`config.mk`:
```
export PLATFORM = asap7
export DESIGN_NAME = jtframe_wirebw_sched
export DESIGN_NICKNAME = d
export VERILOG_FILES = /design/src/rtl/jtframe_wirebw_pkg.sv /design/src/rtl/jtframe_wirebw_tapbuf.sv /design/src/rtl/jtframe_wirebw_sched.sv
export SDC_FILE = /design/constraint.sdc
export NUM_CORES = 1
export LEC_CHECK = 0
export BUFFER_PORTS_ARGS = -buffer_cell BUFx2_ASAP7_75t_R
export CAP_MARGIN = 20
export CORE_ASPECT_RATIO = 1.5
export CORE_MARGIN = 1
export CORE_UTILIZATION = 50
export CORNER = TC
export CTS_BUF_LIST = BUFx4_ASAP7_75t_R
export DETAILED_ROUTE_END_ITERATION = 10
export GPL_TIMING_DRIVEN = 0
export PLACE_DENSITY = 0.69
export SYNTH_ARGS = -nofsm -noshare
export SYNTH_HDL_FRONTEND = slang
export SYNTH_SLANG_ARGS = --single-unit
```
`constraint.sdc`:
```
# times in ps, capacitances in fF
create_clock -name clk -period 1406 [get_ports clk]
set_input_delay 70.3 -clock clk [delete_from_list [all_inputs] [get_ports clk]]
set_output_delay 70.3 -clock clk [all_outputs]
set_load 1 [all_outputs]
```
`src/rtl/jtframe_wirebw_pkg.sv`:
```
// Shared types, defaults and helpers for the wire-bandwidth filter scheduler.
package jtframe_wirebw_pkg;

    typedef enum logic [1:0] {
        IDLE  = 2'd0,
        MAC   = 2'd1,
        STORE = 2'd2
    } state_t;

    localparam int unsigned DEF_WIN  = 4;
    localparam int unsigned DEF_WOUT = 5;
    localparam int unsigned DEF_WC   = 5;
    localparam int unsigned DEF_N    = 5;

    // Tap 0 sits in the least significant bits
    localparam logic [DEF_N*DEF_WC-1:0] DEF_COEFF = {5'd0, 5'd7, 5'd20, 5'd7, 5'd0};

    // Working width of ext(); wide enough for any sensible colour depth
    localparam int unsigned EXT_W = 16;

    // Accumulator width: product width plus headroom for up to 8 taps
    function automatic int unsigned aw_calc(input int unsigned win, input int unsigned wc);
        return win + wc + 3;
    endfunction

    // Widen a colour by replicating its top bits into the new LSBs
    function automatic logic [EXT_W-1:0] ext(input logic [EXT_W-1:0] x,
                                             input int unsigned       win,
                                             input int unsigned       wout);
        return (x << (wout - win)) | (x >> (2*win - wout));
    endfunction

endpackage

```
`src/rtl/jtframe_wirebw_tapbuf.sv`:
```
// One channel's sample history: N-deep shift register with an indexed read port.
module jtframe_wirebw_tapbuf #(
    parameter  int unsigned WIN = 4,
    parameter  int unsigned N   = 5,
    localparam int unsigned TW  = $clog2(N)
) (
    input  logic           clk,
    input  logic           rst,
    input  logic           shift,
    input  logic [WIN-1:0] din,
    input  logic [TW-1:0]  idx,
    output logic [WIN-1:0] dout
);

    logic [WIN-1:0] hist [N];

    // Newest sample enters at tap 0, oldest falls off the end
    always_ff @(posedge clk) begin
        if (rst) begin
            for (int i = 0; i < int'(N); i++) hist[i] <= '0;
        end else if (shift) begin
            hist[0] <= din;
            for (int i = 1; i < int'(N); i++) hist[i] <= hist[i-1];
        end
    end

    // Explicit compare mux so a non power-of-two depth never reads out of range
    always_comb begin
        dout = '0;
        for (int i = 0; i < int'(N); i++) begin
            if (idx == TW'(i)) dout = hist[i];
        end
    end

endmodule

```
`src/rtl/jtframe_wirebw_sched.sv`:
```
// Time-shared MAC scheduler for the wire-bandwidth video filter.
// One multiplier walks R, G then B for every sample strobe and commits all
// three results on the same edge. Optional macro JTFRAME_WIREBW_SYNCDLY_EN
// adds a 4-sample sync delay line (used only while filtering).
module jtframe_wirebw_sched
    import jtframe_wirebw_pkg::*;
#(
    parameter int unsigned       WIN   = DEF_WIN,
    parameter int unsigned       WOUT  = DEF_WOUT,
    parameter int unsigned       WC    = DEF_WC,
    parameter int unsigned       N     = DEF_N,
    parameter logic [N*WC-1:0]   COEFF = (N*WC)'(DEF_COEFF)
) (
    input  logic            clk,
    input  logic            rst,
    input  logic            spl_in,
    input  logic            enable,
    input  logic [WIN-1:0]  r_in,
    input  logic [WIN-1:0]  g_in,
    input  logic [WIN-1:0]  b_in,
    input  logic [3:0]      sync_in,
    output logic [WOUT-1:0] r_out,
    output logic [WOUT-1:0] g_out,
    output logic [WOUT-1:0] b_out,
    output logic [3:0]      sync_out,
    output logic            busy,
    output logic            overrun
);

    localparam int unsigned AW = aw_calc(WIN, WC);
    localparam int unsigned TW = $clog2(N);
    localparam int unsigned PW = WC + WIN;
    localparam int unsigned SH = WC - (WOUT - WIN);
    localparam logic [AW-1:0] OMAX = AW'((1 << WOUT) - 1);

    state_t          state, state_nxt;
    logic [AW-1:0]   acc, acc_nxt;
    logic [1:0]      ch, ch_nxt;
    logic [TW-1:0]   tap, tap_nxt;
    logic [WOUT-1:0] pend_r, pend_r_nxt, pend_g, pend_g_nxt;
    logic [WOUT-1:0] res_r, res_r_nxt, res_g, res_g_nxt, res_b, res_b_nxt;
    logic            busy_nxt, overrun_nxt;

    logic [WIN-1:0]  tap_r, tap_g, tap_b, sample;
    logic [WC-1:0]   coef;
    logic [PW-1:0]   prod;
    logic [AW-1:0]   shifted;
    logic [WOUT-1:0] result;

    jtframe_wirebw_tapbuf #(.WIN(WIN), .N(N)) u_tap_r (
        .clk(clk), .rst(rst), .shift(spl_in), .din(r_in), .idx(tap), .dout(tap_r)
    );
    jtframe_wirebw_tapbuf #(.WIN(WIN), .N(N)) u_tap_g (
        .clk(clk), .rst(rst), .shift(spl_in), .din(g_in), .idx(tap), .dout(tap_g)
    );
    jtframe_wirebw_tapbuf #(.WIN(WIN), .N(N)) u_tap_b (
        .clk(clk), .rst(rst), .shift(spl_in), .din(b_in), .idx(tap), .dout(tap_b)
    );

    // Shared datapath: operand select, product and saturated result
    always_comb begin
        case (ch)
            2'd0:    sample = tap_r;
            2'd1:    sample = tap_g;
            default: sample = tap_b;
        endcase
        coef = '0;
        for (int i = 0; i < int'(N); i++) begin
            if (tap == TW'(i)) coef = COEFF[i*WC +: WC];
        end
        prod    = PW'(coef) * PW'(sample);
        shifted = acc >> SH;
        result  = (shifted > OMAX) ? '1 : WOUT'(shifted);
    end

    // Next-state and sequencing; a strobe always overrides the walk in progress
    always_comb begin
        state_nxt   = state;
        acc_nxt     = acc;
        ch_nxt      = ch;
        tap_nxt     = tap;
        pend_r_nxt  = pend_r;
        pend_g_nxt  = pend_g;
        res_r_nxt   = res_r;
        res_g_nxt   = res_g;
        res_b_nxt   = res_b;
        busy_nxt    = busy;
        overrun_nxt = overrun;

        case (state)
            MAC: begin
                acc_nxt = acc + AW'(prod);
                if (tap == TW'(N - 1)) begin
                    tap_nxt   = '0;
                    state_nxt = STORE;
                end else begin
                    tap_nxt = tap + TW'(1);
                end
            end
            STORE: begin
                acc_nxt = '0;
                tap_nxt = '0;
                case (ch)
                    2'd0: begin
                        pend_r_nxt = result;
                        ch_nxt     = 2'd1;
                        state_nxt  = MAC;
                    end
                    2'd1: begin
                        pend_g_nxt = result;
                        ch_nxt     = 2'd2;
                        state_nxt  = MAC;
                    end
                    default: begin
                        res_r_nxt = pend_r;
                        res_g_nxt = pend_g;
                        res_b_nxt = result;
                        ch_nxt    = 2'd0;
                        busy_nxt  = 1'b0;
                        state_nxt = IDLE;
                    end
                endcase
            end
            default: ;
        endcase

        if (spl_in) begin
            if (busy) overrun_nxt = 1'b1;
            // Outputs keep their last committed value when a walk is cut short
            res_r_nxt = res_r;
            res_g_nxt = res_g;
            res_b_nxt = res_b;
            acc_nxt   = '0;
            ch_nxt    = 2'd0;
            tap_nxt   = '0;
            state_nxt = enable ? MAC : IDLE;
            busy_nxt  = enable;
        end
    end

    // State and datapath registers
    always_ff @(posedge clk) begin
        if (rst) begin
            state   <= IDLE;
            acc     <= '0;
            ch      <= '0;
            tap     <= '0;
            pend_r  <= '0;
            pend_g  <= '0;
            res_r   <= '0;
            res_g   <= '0;
            res_b   <= '0;
            busy    <= 1'b0;
            overrun <= 1'b0;
        end else begin
            state   <= state_nxt;
            acc     <= acc_nxt;
            ch      <= ch_nxt;
            tap     <= tap_nxt;
            pend_r  <= pend_r_nxt;
            pend_g  <= pend_g_nxt;
            res_r   <= res_r_nxt;
            res_g   <= res_g_nxt;
            res_b   <= res_b_nxt;
            busy    <= busy_nxt;
            overrun <= overrun_nxt;
        end
    end

    // Bypass follows the live enable so it takes effect without waiting a sample
    assign r_out = enable ? res_r : WOUT'(ext(EXT_W'(r_in), WIN, WOUT));
    assign g_out = enable ? res_g : WOUT'(ext(EXT_W'(g_in), WIN, WOUT));
    assign b_out = enable ? res_b : WOUT'(ext(EXT_W'(b_in), WIN, WOUT));

`ifdef JTFRAME_WIREBW_SYNCDLY_EN
    logic [3:0] sync_dly [4];

    // Sync delay line advancing once per sample
    always_ff @(posedge clk) begin
        if (rst) begin
            for (int i = 0; i < 4; i++) sync_dly[i] <= '0;
        end else if (spl_in) begin
            sync_dly[0] <= sync_in;
            for (int i = 1; i < 4; i++) sync_dly[i] <= sync_dly[i-1];
        end
    end

    assign sync_out = enable ? sync_dly[3] : sync_in;
`else
    assign sync_out = sync_in;
`endif

endmodule

```
==> flow_metrics.tcl, run 1 <==
set metrics [dict create \
    finish.net_count 801 \
    report.final.hold_viol_count 0 \
    worst_setup_skew_after_layout_ps 6.99 \
    cts.reportedPaths.clkPinSlew_ps 37 \
    yosys_most_used_dff "DFFHQNx1_ASAP7_75t_R" \
    hpwlAfterDp_mm 1.64 \
    finalSetupTns_ps 0 \
    hold_path_class "in2reg" \
    hold-path-cell-count 2 \
    cts_repair_resize_count 0 \
    finish.cell_count_without_fillers 901 \
    cell_by_cell_listing_of_the_critical_path "BUFx3, BUFx2, OA211x2, OA21x2, OAI21x1, NAND2x1, XNOR2x2, AND2x2, XNOR2x2, FAx1, INVx1, FAx1, INVx1, MAJx2, OR2x2, AO221x1, AO221x1, AO21x1, OA211x2, OA21x2" \
    post_drt_via_cell_ratio 7.53 \
    fp.dieW_um 13.0 \
    netlist_instances 731 \
    end_kind "register" \
    grt.overflow.total 0 \
    drt_iter0_markers 203 \
    worst_path_max_delay_cell "DFFHQNx1_ASAP7_75t_R" \
    number_of_fill_cells 951 \
    synth_seq_area_share_pct 33.9 \
    total_leakage_power_nw 90.5 \
    syn_nets 756 \
    synth_async_sr_flop_share_pct 0 \
    synth_seq_cells 106 \
    first_global_vias 6389 \
    finalSetupViolations 0 \
    clock.fmax_mhz 1440 \
    outcome "finished, final reports clean" \
    power_per_cell_area_nw_per_um2 1720 \
    diodes 0 \
    critical_path_start_end_classification "reg2reg" \
    post-place-cells 885 \
    worst_path_dominant_cell_family "compound AO/OA/AOI/OAI gates" \
    slew_violations 0 \
    grt_start_max_net_pins 22 \
    die_ht_um 18.5 \
    routed_antenna_nets 0 \
    headroom_to_the_max_slew_limit_pct 64.1 \
    layout_common_cells "113 x NAND2x1_ASAP7_75t_R, 106 x DFFHQNx1_ASAP7_75t_R, 83 x OA211x2_ASAP7_75t_R" \
    yosysUniqueCellTypes 42 \
    hold_buffers 0 \
    max_slew.worst_pin.slew_ps 115 \
    post_synth.cell_area_avg_sq_um 0.125 \
    worstRegToRegCells 20 \
    ctsLongestPathBuffers 2 \
    main_area_contributors_after_synthesis "DFFHQNx1_ASAP7_75t_R 34%, NAND2x1_ASAP7_75t_R 11%, OA211x2_ASAP7_75t_R 11%, AO21x1_ASAP7_75t_R 4.5%, AND2x2_ASAP7_75t_R 3.9%" \
    drc 0 \
    final.period_utilization_pct 49.3 \
    tritoncts_clock_tree "built" \
    wl_per_cell_um 2.32 \
    track_usage_pct 10.6 \
    cp.arrival_ps 765 \
    rsz0062_at_grt "false" \
    cts_sinks 106 \
    finalWorstPathRequiredPeriod_ps 694 \
    post_synth_instance_area_sq_um 91.2 \
    synth_top_area_share_pct 33.9 \
    postRouteWirelength_mm 2.09 \
    dieArea_sq_um 242 \
    cts_buffers 9 \
    max_cap_viol_count 0 \
    rows 60 \
    grt_pass1_wl_mm 3.23 \
    synthDominantAreaCellType "DFFHQNx1_ASAP7_75t_R" \
    ys.warnings.count 1 \
    peakVddDrop_uv 1040 \
    initial_utilization_pct 51.4 \
    setup.worst_path.start_class "register" \
    max_stage_delay_ps 65 \
    critical_path.n_buffers_inverters 4 \
    cts_setup_buffers 0 \
    final.hold.worst_slack_ps 27.5 \
    ctsRootBufferMaster "BUFx4_ASAP7_75t_R" \
    worstSkewPairLatency_ps 72 \
    via_count 6783 \
    leading_cell_type_in_the_layout_fill_and_taps_excluded "NAND2x1_ASAP7_75t_R" \
    gp_congestion 0.590 \
    critPathMaxFanout 10 \
    share_of_final_layout_standard_cells_stronger_than_drive_strength_1_pct 37.0 \
    worst-path-stages 20 \
    cts_htree_levels 3 \
    num_io_pins 41 \
    worstPathRequired_ps 1478 \
    areaGrowthSynthToFinish_pct 9.21 \
    drt_pre_antenna_iters 4 \
    core_region_area_sq_um 178 \
    port-buffer-count 34 \
]
per-layer routing:
metal / up-vias / track usage [%] / wire, um / part of all wire [%]
M7: - / 0 / 0 / 0
M1: 2613 / - / - / -
M2: 3735 / 21.7 / 717 / 34
M5: 0 / 3.52 / 86 / 4.1
M3: 359 / 24.1 / 1160 / 55
M6: 0 / 0 / 0 / 0
M4: 76 / 1.65 / 126 / 6.0
per-stage QoR:
stage	utilization (%)	worst slack, ps	total power (W)	area, sq um
floorplan	-	764	0.000117	91.2
global placement	54.7	720	0.000122	97.2
detailed placement	54.7	718	0.000123	97.2
CTS	56.1	714	0.000172	99.6
global route	56.1	687	0.000176	99.6
finish	56.1	712	0.000172	99.6
path summary, 6_finish.rpt:
kind                               start                  to  slack (ps)
worst max-delay path              tap[2]             acc[11]         712
worst min-delay path             g_in[2]  u_tap_g.hist[0][2]          27
worst min register to register  res_b[0]            res_b[0]          59
worst max register to register    tap[2]             acc[11]         712
synthesized netlist by cell type, types with 3 or more instances:
| master | number |
|---|---|
| INVx1_ASAP7_75t_R | 76 |
| AND3x1_ASAP7_75t_R | 27 |
| BUFx6f_ASAP7_75t_R | 3 |
| OR3x1_ASAP7_75t_R | 17 |
| NAND2x1_ASAP7_75t_R | 113 |
| AOI221x1_ASAP7_75t_R | 3 |
| NOR2x1_ASAP7_75t_R | 20 |
| FAx1_ASAP7_75t_R | 5 |
| AO221x1_ASAP7_75t_R | 9 |
| XNOR2x2_ASAP7_75t_R | 13 |
| OA21x2_ASAP7_75t_R | 19 |
| OA211x2_ASAP7_75t_R | 83 |
| MAJx2_ASAP7_75t_R | 4 |
| OA22x2_ASAP7_75t_R | 3 |
| AND4x1_ASAP7_75t_R | 14 |
| AOI211x1_ASAP7_75t_R | 15 |
| OR2x2_ASAP7_75t_R | 7 |
| XOR2x2_ASAP7_75t_R | 3 |
| AOI21x1_ASAP7_75t_R | 13 |
| DFFHQNx1_ASAP7_75t_R | 106 |
| OAI21x1_ASAP7_75t_R | 8 |
| AO32x1_ASAP7_75t_R | 5 |
| OAI22x1_ASAP7_75t_R | 6 |
| AO21x1_ASAP7_75t_R | 47 |
| AND2x2_ASAP7_75t_R | 41 |
| BUFx2_ASAP7_75t_R | 48 |
layout make-up:
type / count / area (sq um) / share of cell area, %
well taps: 120 / 3.50 / 3.51
clock inverters: 7 / 1.50 / 1.51
inverters: 77 / 3.38 / 3.40
clock buffers: 9 / 0.919 / 0.922
flip-flops and latches: 106 / 30.9 / 31.0
plain buffers: 55 / 4.34 / 4.36
multi-input cells: 493 / 52.6 / 52.8
repair buffers: 34 / 2.48 / 2.49
kinds of logic after synthesis:
group / count (synthesis) / synth area share [%]
AOI/OAI and AO/OA: 220 / 28.6
and+or+nand+nor: 248 / 24.5
DFF: 106 / 33.9
adders and majority gates: 9 / 1.69
xor gates and xnor gates: 16 / 2.81
buffers and inverters: 132 / 8.47
report_power, final:
group / total [W] / switching [W] / internal, W
Combinational: 0.0000236 / 0.0000125 / 0.0000111
Sequential: 0.0000952 / 0.00000308 / 0.0000921
Clock: 0.0000529 / 0.0000367 / 0.0000161
sequential cells by signal, summed over array words and instances (netlist names), 2 cells and up:
name / flops
u_tap_b.hist: 20
res_r: 5
pend_g: 5
res_b: 5
acc: 12
u_tap_r.hist: 20
tap: 3
state: 2
res_g: 5
ch: 2
pend_r: 5
u_tap_g.hist: 20
No activity file was read; power rests on OpenSTA's default activity.
==> run 2, diff against run 1 <==
==> constraint.sdc (replaced) <==
# times in ps, capacitances in fF
create_clock -name clk -period 682 [get_ports clk]
set_input_delay 34.1 -clock clk [delete_from_list [all_inputs] [get_ports clk]]
set_output_delay 34.1 -clock clk [all_outputs]
set_load 1 [all_outputs]
==> flow_metrics.tcl, run 2 (synthesis results as in run 1) <==
set metrics [dict create \
    drt_iter0_markers 185 \
    design_area_sq_um 102 \
    ctsRootBufferMaster "BUFx4_ASAP7_75t_R" \
    critical_path_start_end_classification "reg2reg" \
    total_leakage_power_nw 93.6 \
    power_frac_clock_pct 30.6 \
    postRouteWirelength_mm 2.11 \
    initial_utilization_pct 51.4 \
    cts_sinks 106 \
    worst_r2r_endpoint "acc[11]" \
    leading_cell_type_in_the_layout_fill_and_taps_excluded "NAND2x1_ASAP7_75t_R" \
    worst_setup_skew_after_layout_ps 6.65 \
    rows 60 \
    largestRegisters "u_tap_b.hist: 20 flops, u_tap_g.hist: 20 flops, u_tap_r.hist: 20 flops" \
    share_of_the_core_filled_with_cells_pct 57.2 \
    wl_per_cell_um 2.29 \
    grt.overflow.total 0 \
    layout_common_cells "112 x NAND2x1_ASAP7_75t_R, 106 x DFFHQNx1_ASAP7_75t_R, 94 x BUFx2_ASAP7_75t_R" \
    peakVddDrop_uv 2150 \
    drc 0 \
    grt_pass1_wl_mm 3.26 \
    dieArea_sq_um 242 \
    setup.worst_path.start_class "register" \
    via_count 6906 \
    headroom_to_the_max_slew_limit_pct 64.7 \
    p_comb_share_pct 14.2 \
    tritoncts_clock_tree "built" \
    outcome "finished, final reports clean" \
    r2r_setup_slack_ps 17 \
    worstPathRequired_ps 753 \
    fp.dieW_um 13.0 \
    critPathMaxFanout 10 \
    report.final.hold_viol_count 0 \
    final.period_utilization_pct 97.5 \
    finalSetupTns_ps 0 \
    worstRegToRegCells 21 \
    power_per_cell_area_nw_per_um2 3510 \
    cp.arrival_ps 737 \
    max_cap_viol_count 0 \
    rsz0062_at_grt "false" \
    cts_htree_levels 3 \
    area_after_detailed_placement_sq_um 97.2 \
    design_power_total_w 0.000356 \
    post_drt_via_cell_ratio 7.48 \
    cts.reportedPaths.clkPinSlew_ps 35 \
    ctsLongestPathBuffers 2 \
    grt_start_max_net_pins 22 \
    finish.net_count 823 \
    worstSkewPairLatency_ps 71 \
    rr_startpoint "tap[0]" \
    hold-path-cell-count 3 \
    hold_path_class "in2reg" \
    die_ht_um 18.5 \
    core_region_area_sq_um 178 \
    end_kind "register" \
    power.switching_w 0.000108 \
    share_of_final_layout_standard_cells_stronger_than_drive_strength_1_pct 38.9 \
    finalWorstPathRequiredPeriod_ps 665 \
    first_global_vias 6446 \
    clock.fmax_mhz 1500 \
    cts_buffers 9 \
    areaGrowthSynthToFinish_pct 11.3 \
    finalSetupViolations 0 \
    gp_congestion 0.590 \
    post-place-ws_ps -6.21 \
    power_report.internal_total_w 0.000247 \
    switching_share_pct 30.5 \
    track_usage_pct 10.7 \
    diodes 0 \
    post-route-worst-setup-slack_ps 16.7 \
    slew_violations 0 \
    port-buffer-count 34 \
    max_slew.worst_pin.slew_ps 113 \
    hold-path-endpoint "busy" \
    routed_antenna_nets 0 \
    sequentialPowerShare_pct 55.1 \
    hold_start "enable" \
    hpwlAfterDp_mm 1.64 \
    drt_pre_antenna_iters 4 \
    num_io_pins 41 \
]
-- run 2: cell types whose count changed in the layout (fill, tap and decap cells not counted), sizes merged --
cell / previous run / this run
BUF: 98 / 120
-- run 2: final cells by class --
class	instances	area (sq um)
Inverter	77	3.38
Buffer	55	4.42
Tap cell	120	3.50
Timing Repair Buffer	56	4.27
Multi-Input combinational cell	493	52.6
Clock inverter	7	1.50
Clock buffer	9	0.919
Fill cell	944	76.0
Sequential cell	106	30.9
-- run 2: power groups by stage --
stage | clock (W) | combinational [W] | sequential (W)
detailed placement | 0 | 0.0000483 | 0.000204
global route | 0.000114 | 0.0000528 | 0.000197
CTS | 0.000110 | 0.0000498 | 0.000196
global placement | 0 | 0.0000477 | 0.000204
finish | 0.000109 | 0.0000506 | 0.000196
floorplan | 0 | 0.0000386 | 0.000203
-- run 2: worst max-delay path, cell delays in order, from the launching register on --
cell and delay [ps]:
DFFHQNx1_ASAP7_75t_R 66, BUFx6f_ASAP7_75t_R 27, BUFx6f_ASAP7_75t_R 22, AND2x2_ASAP7_75t_R 22, AO21x1_ASAP7_75t_R 22, OA222x2_ASAP7_75t_R 29
OA22x2_ASAP7_75t_R 39, NAND2x2_ASAP7_75t_R 25, XNOR2x2_ASAP7_75t_R 39, AND2x2_ASAP7_75t_R 20, XNOR2x2_ASAP7_75t_R 30, FAx1_ASAP7_75t_R 36
INVx1_ASAP7_75t_R 20, FAx1_ASAP7_75t_R 26, INVx1_ASAP7_75t_R 18, MAJx2_ASAP7_75t_R 33, OR2x2_ASAP7_75t_R 24, AO221x1_ASAP7_75t_R 33
AO221x1_ASAP7_75t_R 39, AO21x1_ASAP7_75t_R 32, OA211x2_ASAP7_75t_R 34, OA21x2_ASAP7_75t_R 25
-- run 2: worst max-delay path by stage --
stage | start | cells past startpoint | slack (ps) | end
after floorplan | tap[2] | 20 | 40 | acc[11]
after global placement | tap[2] | 20 | -4 | acc[11]
after global routing | tap[0] | 21 | 1 | acc[11]
after CTS | tap[2] | 20 | 4 | acc[11]
after detailed placement | tap[2] | 20 | -6 | acc[11]
final | tap[0] | 21 | 17 | acc[11]
-- run 2: metal layers --
metal	GRT usage, %	vias to the layer above	wire, um
M7	0	-	0
M2	21.7	3824	713
M4	1.75	68	137
M5	3.52	0	88
M1	-	2657	-
M6	0	0	0
M3	24.4	357	1170
-- run 2: per-stage QoR --
stage                     instances  hold slack [ps]
after floorplan                 731             53.5
after global placement          885             58.9
after detailed placement        885             58.3
after CTS                       915             3.54
after global routing            923             2.97
final                           923             5.17
-- run 2: what timing repair did --
action / CTS / global route
setup buffers: 1 / 8
setup endpoints to repair: 1 / 2
hold buffers: 13 / 0
gates resized for setup: 1 / 3
pin swaps: 1 / 3
endpoints found under the hold margin: 13 / 0
==> run 3, diff against run 2 <==
--- a/config.mk
+++ b/config.mk
@@ -15,6 +15,7 @@
 export DETAILED_ROUTE_END_ITERATION = 10
 export GPL_TIMING_DRIVEN = 0
 export PLACE_DENSITY = 0.69
+export SLEW_MARGIN = 10
 export SYNTH_ARGS = -nofsm -noshare
 export SYNTH_HDL_FRONTEND = slang
 export SYNTH_SLANG_ARGS = --single-unit
==> constraint.sdc (replaced) <==
# times in ps, capacitances in fF
create_clock -name clk -period 710 [get_ports clk]
set_input_delay 35.5 -clock clk [delete_from_list [all_inputs] [get_ports clk]]
set_output_delay 35.5 -clock clk [all_outputs]
set_load 1 [all_outputs]
==> flow_metrics.tcl, run 3 (synthesis results as in run 1) <==
set metrics [dict create \
    outcome "finished, final reports clean" \
    drt_pre_antenna_iters 4 \
    finalSetupViolations 0 \
    finish.net_count 815 \
    via_count 6863 \
    power_per_cell_area_nw_per_um2 3390 \
    finalSetupTns_ps 0 \
    tritoncts_clock_tree "built" \
    track_usage_pct 10.7 \
    routed_antenna_nets 0 \
    layout_common_cells "112 x NAND2x1_ASAP7_75t_R, 106 x DFFHQNx1_ASAP7_75t_R, 94 x BUFx2_ASAP7_75t_R" \
    worst_setup_skew_after_layout_ps 6.39 \
    hold_path_class "in2reg" \
    grt_start_max_net_pins 22 \
    slew_violations 0 \
    worstPathRequired_ps 782 \
    headroom_to_the_max_slew_limit_pct 64.6 \
    grt.overflow.total 0 \
    grt_pass1_wl_mm 3.25 \
    peakVddDrop_uv 2070 \
    port-buffer-count 34 \
    wl_m4_um 133 \
    postRouteWirelength_mm 2.10 \
    m2Wirelength_um 709 \
    fp.dieW_um 13.0 \
    max_cap_viol_count 0 \
    die_ht_um 18.5 \
    gp_congestion 0.590 \
    setup.worst_path.start_class "register" \
    rsz0062_at_grt "false" \
    largestRegisters "u_tap_b.hist: 20 flops, u_tap_g.hist: 20 flops, u_tap_r.hist: 20 flops" \
    end_kind "register" \
    final.hold.worst_slack_ps 2.19 \
    drc 0 \
    first_global_vias 6434 \
    hpwlAfterDp_mm 1.64 \
    cts_sinks 106 \
    rows 60 \
    initial_utilization_pct 51.4 \
    ctsLongestPathBuffers 2 \
    core_region_area_sq_um 178 \
    areaGrowthSynthToFinish_pct 10.4 \
    max_slew.worst_pin.slew_ps 113 \
    total_leakage_power_nw 91.8 \
    final.period_utilization_pct 96.0 \
    drt_iter0_markers 163 \
    critPathMaxFanout 10 \
    ctsRootBufferMaster "BUFx4_ASAP7_75t_R" \
    leading_cell_type_in_the_layout_fill_and_taps_excluded "NAND2x1_ASAP7_75t_R" \
    cts_htree_levels 3 \
    dieArea_sq_um 242 \
    report.final.hold_viol_count 0 \
    diodes 0 \
    wl_per_cell_um 2.29 \
    critical_path_start_end_classification "reg2reg" \
    cts_buffers 9 \
    cp.arrival_ps 754 \
    worstSkewPairLatency_ps 71 \
    share_of_the_core_filled_with_cells_pct 56.7 \
    cts.reportedPaths.clkPinSlew_ps 36 \
    finalWorstPathRequiredPeriod_ps 682 \
    clock.fmax_mhz 1470 \
    num_io_pins 41 \
    m3RoutedLength_mm 1.17 \
    share_of_final_layout_standard_cells_stronger_than_drive_strength_1_pct 38.2 \
    post_drt_via_cell_ratio 7.50 \
]
run 3: cell types whose count changed in the layout (fill, tap and decap cells not counted):
cell                change
BUFx3_ASAP7_75t_R       -6
BUFx6f_ASAP7_75t_R      -2
run 3: cell type report:
type                    instances  area, sq um
flip-flops and latches        106         30.9
clock buffers                   9        0.919
inverters                      77         3.38
repair buffers                 48         3.53
plain buffers                  55         4.34
multi-input cells             493         52.6
well taps                     120         3.50
fillers                       947         76.9
clock inverters                 7         1.50
run 3: worst paths after layout:
check / startpoint / endpoint / slack [ps] / depth (start not counted)
min reg2reg: res_b[0] / res_b[0] / 59 / 1
max reg2reg: tap[2] / acc[11] / 28 / 20
max: tap[2] / acc[11] / 28 / 20
min: spl_in / busy / 2 / 3
run 3: metal layers:
layer | track usage, % | share of wire, % | up-vias
M7 | 0 | 0 | -
M6 | 0 | 0 | 0
M5 | 3.47 | 4.0 | 0
M4 | 1.61 | 6.3 | 68
M3 | 24.4 | 56 | 375
M2 | 21.8 | 34 | 3779
M1 | - | - | 2641
run 3: metrics by stage:
step	cells	worst slack (ps)	power, W	instance area [sq um]
floorplan	731	67.7	0.000232	91.2
global placement	885	24.4	0.000242	97.2
detailed placement	885	21.8	0.000243	97.2
CTS	913	17.9	0.000342	101
global route	915	5.91	0.000349	101
finish	915	28.4	0.000341	101
run 3: critical path, stage by stage (launching register included):
cell and delay [ps]:
DFFHQNx1_ASAP7_75t_R 66, BUFx3_ASAP7_75t_R 36, BUFx2_ASAP7_75t_R 40, AND4x1_ASAP7_75t_R 38
NOR3x1_ASAP7_75t_R 17, OA22x2_ASAP7_75t_R 40, NAND2x2_ASAP7_75t_R 24, XNOR2x2_ASAP7_75t_R 41
AND2x2_ASAP7_75t_R 20, XNOR2x2_ASAP7_75t_R 30, FAx1_ASAP7_75t_R 36, INVx1_ASAP7_75t_R 20
FAx1_ASAP7_75t_R 26, INVx1_ASAP7_75t_R 23, MAJx2_ASAP7_75t_R 35, OR2x2_ASAP7_75t_R 25
AO221x1_ASAP7_75t_R 33, AO221x1_ASAP7_75t_R 39, AO21x1_ASAP7_75t_R 32, OA211x2_ASAP7_75t_R 34
OA21x2_ASAP7_75t_R 25
run 3: timing repair:
action | 4_1_cts | 5_1_grt
gates resized for setup | 0 | 1
setup endpoints to repair | 0 | 1
setup buffers | 0 | 2
hold buffers | 12 | 0
hold endpoints to repair | 12 | 0
run 3: power by group:
part	total, W	leakage [nW]	switching [W]	internal [W]
Clock	0.000105	2.34	0.0000729	0.0000319
Sequential	0.000189	23.6	0.00000612	0.000182
Combinational	0.0000479	65.8	0.0000251	0.0000228
